File: src/rtl/neuron_pkg.sv
// Shared types and helpers for the spike interface blocks.
package neuron_pkg;

    typedef enum logic [0:0] {
        IDLE  = 1'b0,
        ACCUM = 1'b1
    } dec_state_e;

    // Clip a non-negative count to the largest positive value of a signed bits-wide word.
    function automatic int unsigned sat_pos(input int unsigned count, input int unsigned bits);
        int unsigned max_pos;
        max_pos = (32'd1 << (bits - 1)) - 32'd1;
        return (count > max_pos) ? max_pos : count;
    endfunction

endpackage

File: src/rtl/spike_window_counter.sv
// Counts sample strobes and spikes over a window; pulses o_window_done on the closing sample.
module spike_window_counter
    import neuron_pkg::*;
#(
    parameter int unsigned WINDOW   = 16,
    parameter int unsigned CNT_BITS = $clog2(WINDOW + 1)
) (
    input  logic                i_clk,
    input  logic                i_rst,
    input  logic                i_active,
    input  logic                i_sample,
    input  logic                i_spike,
    output logic [CNT_BITS-1:0] o_count,
    output logic                o_window_done
);

    logic [CNT_BITS-1:0] r_sample_cnt;
    logic [CNT_BITS-1:0] r_spike_cnt;
    logic                w_last;
    logic                w_step;

    assign w_last        = (r_sample_cnt == CNT_BITS'(WINDOW - 1));
    assign w_step        = i_active && i_sample;
    assign o_window_done = w_step && w_last;
    // Includes the current spike so the closing sample is part of the result.
    assign o_count       = r_spike_cnt + CNT_BITS'(i_spike);

    always_ff @(posedge i_clk or posedge i_rst) begin
        if (i_rst) begin
            r_sample_cnt <= '0;
            r_spike_cnt  <= '0;
        end else if (!i_active || o_window_done) begin
            r_sample_cnt <= '0;
            r_spike_cnt  <= '0;
        end else if (i_sample) begin
            r_sample_cnt <= r_sample_cnt + CNT_BITS'(1);
            r_spike_cnt  <= o_count;
        end
    end

endmodule

File: src/rtl/spike_rate_decoder.sv
// Converts windowed spike counts into saturated signed data with a one-entry output buffer.
module spike_rate_decoder
    import neuron_pkg::*;
#(
    parameter int unsigned WINDOW    = 16,
    parameter int unsigned data_bits = 4,
    parameter int unsigned CNT_BITS  = $clog2(WINDOW + 1)
) (
    input  logic                 clk,
    input  logic                 rst,
    input  logic                 en,
    input  logic                 sample,
    input  logic                 spike_in,
    output logic [data_bits-1:0] data_out,
    output logic                 data_valid,
    input  logic                 data_ready,
    output logic                 overrun
);

    dec_state_e          r_state;
    logic [data_bits-1:0] r_data;
    logic                r_valid;
    logic                r_overrun;
    logic                w_active;
    logic                w_done;
    logic                w_free;
    logic [CNT_BITS-1:0] w_count;

    assign w_active = (r_state == ACCUM) && en;
    assign w_free   = !r_valid || data_ready;

    spike_window_counter #(
        .WINDOW   (WINDOW),
        .CNT_BITS (CNT_BITS)
    ) u_counter (
        .i_clk         (clk),
        .i_rst         (rst),
        .i_active      (w_active),
        .i_sample      (sample),
        .i_spike       (spike_in),
        .o_count       (w_count),
        .o_window_done (w_done)
    );

    always_ff @(posedge clk or posedge rst) begin
        if (rst) begin
            r_state <= IDLE;
        end else begin
            r_state <= en ? ACCUM : IDLE;
        end
    end

    always_ff @(posedge clk or posedge rst) begin
        if (rst) begin
            r_data    <= '0;
            r_valid   <= 1'b0;
            r_overrun <= 1'b0;
        end else if (w_done && w_free) begin
            r_data  <= data_bits'(sat_pos(32'(w_count), data_bits));
            r_valid <= 1'b1;
        end else if (w_done) begin
            // Buffer still held by an unconsumed result: drop the new one.
            r_overrun <= 1'b1;
        end else if (r_valid && data_ready) begin
            r_valid <= 1'b0;
        end
    end

    assign data_out   = r_data;
    assign data_valid = r_valid;
    assign overrun    = r_overrun;

endmodule

File: config.mk
export PLATFORM = ihp-sg13g2
export DESIGN_NAME = spike_rate_decoder
export DESIGN_NICKNAME = d
export VERILOG_FILES = /design/src/rtl/neuron_pkg.sv /design/src/rtl/spike_window_counter.sv /design/src/rtl/spike_rate_decoder.sv
export SDC_FILE = /design/constraint.sdc
export NUM_CORES = 1
export LEC_CHECK = 0
export BUFFER_PORTS_ARGS = -buffer_cell sg13g2_buf_2
export CORE_AREA = 25 25 88 91
export DETAILED_ROUTE_END_ITERATION = 6
export DIE_AREA = 0 0 113 116
export SLEW_MARGIN = 25
export SYNTH_ARGS = -nofsm -noshare
export SYNTH_HDL_FRONTEND = slang
export SYNTH_HIERARCHICAL = 1
export SYNTH_SLANG_ARGS = --single-unit
File: constraint.sdc
create_clock -name clk -period 1.3 [get_ports clk]
set_input_delay 0.39 -clock clk [delete_from_list [all_inputs] [get_ports clk]]
set_output_delay 0.39 -clock clk [all_outputs]
set_load 0.03 [all_outputs]
==> results.cfg, run 1 <==
[drt]
drt_wl_total_um = 2200
drtIter0Drc = 18
avgViaCountPerCell = 5.83
drtAntennaViolNets = 0
first_pass_iters = 5
drc = 0
vias = 577
wire_per_inst_um = 22.3

[setup_path]
critical_path.cell_chain = buf_2, and3_1, nand3_1, xnor2_1, nor2_1, nand2b_1, mux2_1
critPathCaptureType = register
path_class = input port to register
cpMaxStageDelayCell = and3_1
cp_slowest_stage_delay_ns = 0.14
crit_fanout = 7
crit_path_start_kind = input port
critical_path_arrival_ns = 1.13
reg2reg_depth = 6
crit_required_ns = 1.37

[synth]
synth_nets = 87
yosysWarnings = 4
yosysUniqueCellTypes = 23
avgSynthCellArea_sq_um = 18.0
synth_area_sq_um = 1460
synth-simple-area-share = 0.224
synth_comb_area_leader = simple AND/OR/NAND/NOR gates
synthCells = 81
synth_xor_area_frac = 0.0996
seq_area_frac_synth = 0.538
synth_seq_cells = 16
synth_compound_area_frac = 0.0523
synthMuxAreaShare = 0.0374

[clock_network]
cts.path.max_buffers = 2
cts_tree = built
cts_buffers = 5
clock-root-buffer = buf_2
clock_latency_ns = 0.19
post-cts-setup-buffers = 0
cts_sinks = 16
cts_resized = 0
h-tree-depth = 2
cts_hold_buf = 0
clk_pin_slew_ns = 0.06

[finish]
final_cell_mix = dfrbpq_1, buf_2, nand2_1, xnor2_1
diodes = 0
layout_commonest_cell = dfrbpq_1
nNetsFinal = 107
area_growth_syn_to_layout_pct = 9.71
drive_gt1_frac = 0.172
fill_cells = 252

[sta]
finClkSkew_ns = 0.0111
rsz0062_at_grt = no
drv_fanout = 0
maxSlewViolCount = 0
finalSetupTns_ns = 0
max_freq_mhz = 945
holdWs_ns = 0.277
relSlewSlack = 0.932
fin_crit_ns = 1.06
fin_crit_sh = 0.814
setup_viol = 0
tightest_slew_ns = 0.170
final-hold-violation-count = 0

[place]
dp_hpwl_um = 1730
place_congestion = 0.501
port_buffers = 10

[grt]
antenna_found_initial = 0
grt_max_degree = 9
grt_use_total = 0.0255
grt_pass1_vias = 615
grt_pass1_wl_um = 3560
grt_remaining_overflow = 0

[floorplan]
die_area_sq_um = 13100
initial_core_util = 0.363
core_area_sq_um = 4010
die_h_um = 116
die_x_um = 113
n_tap_cell = 0
ios = 12
rows = 17

[worst_hold_path]
hold_class = register to register
min_path_cells = 2

[outcome]
status = completed

[pwr]
max-vdd-ir-drop_mv = 2.56
p_per_area_nw_per_um2 = 550
p_leak_uw = 0.157

[job]
max-cap-violations = 0
## final timing paths
kind	startpoint	endpoint	slack, ns
max	spike_in	data_out[1]$_DFFE_PP0P_	0.24
min	u_counter/r_sample_cnt[4]$_DFFE_PP0P_	u_counter/r_sample_cnt[4]$_DFFE_PP0P_	0.28
min reg2reg	u_counter/r_sample_cnt[4]$_DFFE_PP0P_	u_counter/r_sample_cnt[4]$_DFFE_PP0P_	0.28
max in group asynchronous	rst	u_counter/r_sample_cnt[3]$_DFFE_PP0P_	0.54
min in group asynchronous	rst	data_out[0]$_DFFE_PP0P_	0.53
max reg2reg	u_counter/r_spike_cnt[0]$_DFFE_PP0P_	data_out[1]$_DFFE_PP0P_	0.25
## metrics by stage
| stage | power (uW) | util | setup slack, ns | cells | area [sq um] |
|---|---|---|---|---|---|
| 2_1_floorplan | 697 | - | 0.0227 | 81 | 1460 |
| 3_3_place_gp | 708 | 0.387 | 0.0651 | 94 | 1550 |
| 3_5_place_dp | 708 | 0.387 | 0.0518 | 94 | 1550 |
| 4_1_cts | 885 | 0.399 | 0.247 | 99 | 1600 |
| 5_1_grt | 907 | 0.399 | 0.164 | 99 | 1600 |
| 6_report | 880 | 0.399 | 0.241 | 99 | 1600 |
## critical path, delay by kind of cell
kind / cells / cell delay (ns)
xor+xnor: 1 / 0.11
simple gates: 4 / 0.43
mux: 1 / 0.11
buf+inv: 1 / 0.09
## logic make-up after synthesis
logic type / count (synthesis)
compound gates: 8
mux: 3
buf+inv: 8
flops: 16
xor+xnor: 10
simple gates: 35
other cells: 1
## routing by layer
layer	GRT usage	wire length [um]	vias up
Metal1	-	-	315
Metal4	0	4	0
Metal3	0.0473	1070	4
Metal2	0.0552	1130	258
Metal5	0	0	-
## Yosys cell counts (all sizes together)
| master | number | area share |
|---|---|---|
| nand2 | 8 | 0.042 |
| mux2 | 3 | 0.037 |
| dfrbpq | 16 | 0.54 |
| a21o | 1 | 0.0087 |
| a21oi | 4 | 0.025 |
| o21ai | 3 | 0.019 |
| xor2 | 3 | 0.030 |
| tielo | 1 | 0.0050 |
| and3 | 2 | 0.017 |
| and2 | 3 | 0.019 |
| buf | 2 | 0.021 |
| nor3 | 2 | 0.012 |
| nand4 | 2 | 0.015 |
| nand3b | 1 | 0.0087 |
| nand3 | 5 | 0.031 |
| nor2 | 6 | 0.030 |
| and4 | 2 | 0.020 |
| xnor2 | 7 | 0.070 |
| inv | 6 | 0.022 |
| nand2b | 4 | 0.029 |
## registers in the layout, indices dropped and copies added, names as in the netlist
register / count
overrun: 1
r_state: 1
data_out: 3
u_counter/r_sample_cnt: 5
u_counter/r_spike_cnt: 5
data_valid: 1
## layout make-up
class	count	area [sq um]	area share
flip-flops and latches	16	784	0.490
multi-input cells	56	602	0.377
repair buffers	15	127	0.0795
clock buffers	5	45.4	0.0284
inverters	6	32.7	0.0204
tie cells	1	7.26	0.00454
## power by group
group / switching [uW] / internal, uW
clock: 106 / 76.0
sequential: 2.78 / 662
combinational: 20.3 / 12.6
total: 129 / 751
Power figures use the tool's default switching activity.
==> run 2, diff against run 1 <==
--- a/config.mk
+++ b/config.mk
@@ -5,6 +5,7 @@
 export SDC_FILE = /design/constraint.sdc
 export NUM_CORES = 1
 export LEC_CHECK = 0
+export ABC_AREA = 1
 export BUFFER_PORTS_ARGS = -buffer_cell sg13g2_buf_2
 export CORE_AREA = 25 25 88 91
 export DETAILED_ROUTE_END_ITERATION = 6
==> constraint.sdc (replaced) <==
create_clock -name clk -period 1 [get_ports clk]
set_input_delay 0.3 -clock clk [delete_from_list [all_inputs] [get_ports clk]]
set_output_delay 0.3 -clock clk [all_outputs]
set_load 0.03 [all_outputs]
==> results.cfg, run 2 <==
[pwr]
clock_power_share = 0.195
p_sw_frac = 0.159
max-vdd-ir-drop_mv = 5.54
p_int_uw = 1030
p_leak_uw = 0.147
seq_power_share = 0.737
p_comb_frac = 0.068
p_sw_uw = 195
p_per_area_nw_per_um2 = 704

[sta]
finClkSkew_ns = 0.00359
fin_crit_ns = 0.973
worst_slack_ns = 0.0274
rsz0062_at_grt = yes
maxSlewViolCount = 0
drv_fanout = 0
max_freq_mhz = 1030
relSlewSlack = 0.931
setup_viol = 0
tightest_slew_ns = 0.172
final-hold-violation-count = 0
fin_crit_sh = 0.973

[setup_path]
reg2reg_slack_ns = 0.03
crit_required_ns = 1.08
crit_path_start_kind = register
path_class = register to register
crit_fanout = 4
cp_slowest_stage_delay_ns = 0.19
critical_path_arrival_ns = 1.05
cpMaxStageDelayCell = dfrbpq_2
r2r-end = data_out[2]$_DFFE_PP0P_
r2r_start = u_counter/r_spike_cnt[0]$_DFFE_PP0P_
worstPathBufferInverterCount = 0
cpMostUsedCell = nand2_1
setup.worst_path.start = u_counter/r_spike_cnt[0]$_DFFE_PP0P_
cp_top_family = simple AND/OR/NAND/NOR gates
reg2reg_depth = 8
critPathCaptureType = register
critical_path.cell_chain = nand2_2, nor3_2, nand3_1, and2_1, nor2_2, nand2b_1, nand2_1, nand2_1

[drt]
wire_per_inst_um = 19.3
dr_wl_metal4_um = 31
drc = 0
drtAntennaViolNets = 0
first_pass_iters = 4
vias = 664
wirelength_metal2_um = 1620
avgViaCountPerCell = 5.11
drt_wl_total_um = 2510
metal3_length_um = 854
drtIter0Drc = 32

[synth]
synth_nets = 103
netlist_top_cells_count = nand2_1, dfrbpq_1, inv_1
yosysUniqueCellTypes = 22
seq_area_frac_synth = 0.537
yosysWarnings = 4
synth.most_common_cell = nand2_1
synthFlopType = dfrbpq_1
synth_top_area_frac = 0.537
synth_top_area_cell = dfrbpq_1
synth_area_leaders = dfrbpq_1, nand2_1, inv_1
synth_seq_cells = 16
avgSynthCellArea_sq_um = 15.0
synthCells = 97
synth_area_sq_um = 1460

[grt]
grt_pass1_vias = 668
grt_remaining_overflow = 0
grt_pass1_wl_um = 4050
grt_use_total = 0.0286
antenna_found_initial = 0
grt_max_degree = 9

[clock_network]
cts_buffers = 5
cts_tree = built
clk_pin_slew_ns = 0.05
cts_sinks = 16
h-tree-depth = 2
cts.path.max_buffers = 2
clock-root-buffer = buf_2
clock_latency_ns = 0.19

[floorplan]
n_tap_cell = 0
die_area_sq_um = 13100
initial_core_util = 0.364
die_x_um = 113
rows = 17
ios = 12
die_h_um = 116
core_area_sq_um = 4010

[finish]
drive_gt1_frac = 0.246
final_cell_mix = nand2_1, buf_2, buf_1
utilization = 0.433
layout_commonest_cell = nand2_1
nNetsFinal = 138
diodes = 0
layout.cells.non_filler = 130
area_growth_syn_to_layout_pct = 19.2

[worst_hold_path]
min_from = en
min_path_cells = 1
hold_class = input port to register
whs_endpoint = r_state$_DFF_PP0_

[place]
dp_cells = 122
port_buffers = 10
dp_hpwl_um = 1940
place_congestion = 0.464
preCtsSetupSlack_ns = -0.103

[job]
max-cap-violations = 0

[outcome]
status = completed
run 2: changes by cell type after synthesis, sizes merged, moves of 3 or more:
cell / previous run / this run
xnor2: 7 / 1
nand3: 5 / 2
nand2: 8 / 31
mux2: 3 / 0
inv: 6 / 15
nor2: 6 / 9
run 2: layout make-up:
cell class,instances,area (sq um)
Clock buffer,5,45.4
Fill cell,258,2270
Inverter,15,92.5
Multi-Input combinational cell,64,573
Sequential cell,16,787
Tie cell,1,7.26
Timing Repair Buffer,29,232
run 2: cell families after synthesis:
kind of cell	share of synthesized area
AO/OA/AOI/OAI	0.0609
XOR/XNOR	0.0398
other	0.00498
AND/OR/NAND/NOR	0.291
buffers and inverters	0.0659
flip-flops	0.537
run 2: worst max path at each step:
stage / slack (ns) / end / cells past startpoint
floorplan: 0.008 / data_out[0]$_DFFE_PP0P_ / 9
global placement: -0.09 / data_out[0]$_DFFE_PP0P_ / 9
detailed placement: -0.10 / data_out[1]$_DFFE_PP0P_ / 9
CTS: 0.03 / data_out[0]$_DFFE_PP0P_ / 8
global route: -0.06 / data_out[2]$_DFFE_PP0P_ / 8
finish: 0.03 / data_out[2]$_DFFE_PP0P_ / 8
run 2: through the flow:
stage | TNS (ns) | hold slack, ns | cell area, sq um | total power, uW
after floorplan | 0 | 0.253 | 1460 | 967
after global placement | -0.252 | 0.268 | 1660 | 992
after detailed placement | -0.416 | 0.266 | 1660 | 996
after CTS | 0 | 0.197 | 1710 | 1230
after global routing | -0.142 | 0.180 | 1740 | 1270
final | 0 | 0.206 | 1740 | 1220
run 2: power by group through the flow:
stage	clock network (uW)	registers (uW)	logic (uW)
detailed placement	0	914	81.5
global placement	0	913	78.7
global route	277	902	95.4
CTS	250	901	82.1
floorplan	0	912	55.0
finish	238	902	83.6
run 2: routing by layer:
layer,GRT usage,share of wire,up-vias
Metal4,0,0.012,0
Metal5,0,0,-
Metal2,0.0798,0.65,282
Metal1,-,-,372
Metal3,0.0386,0.34,10
run 2: what timing repair did:
| item | CTS | global route |
|---|---|---|
| resized for setup | 0 | 4 |
| endpoints found under the setup margin | 0 | 3 |
| hold buffers | 0 | 0 |
| setup buffers | 0 | 3 |
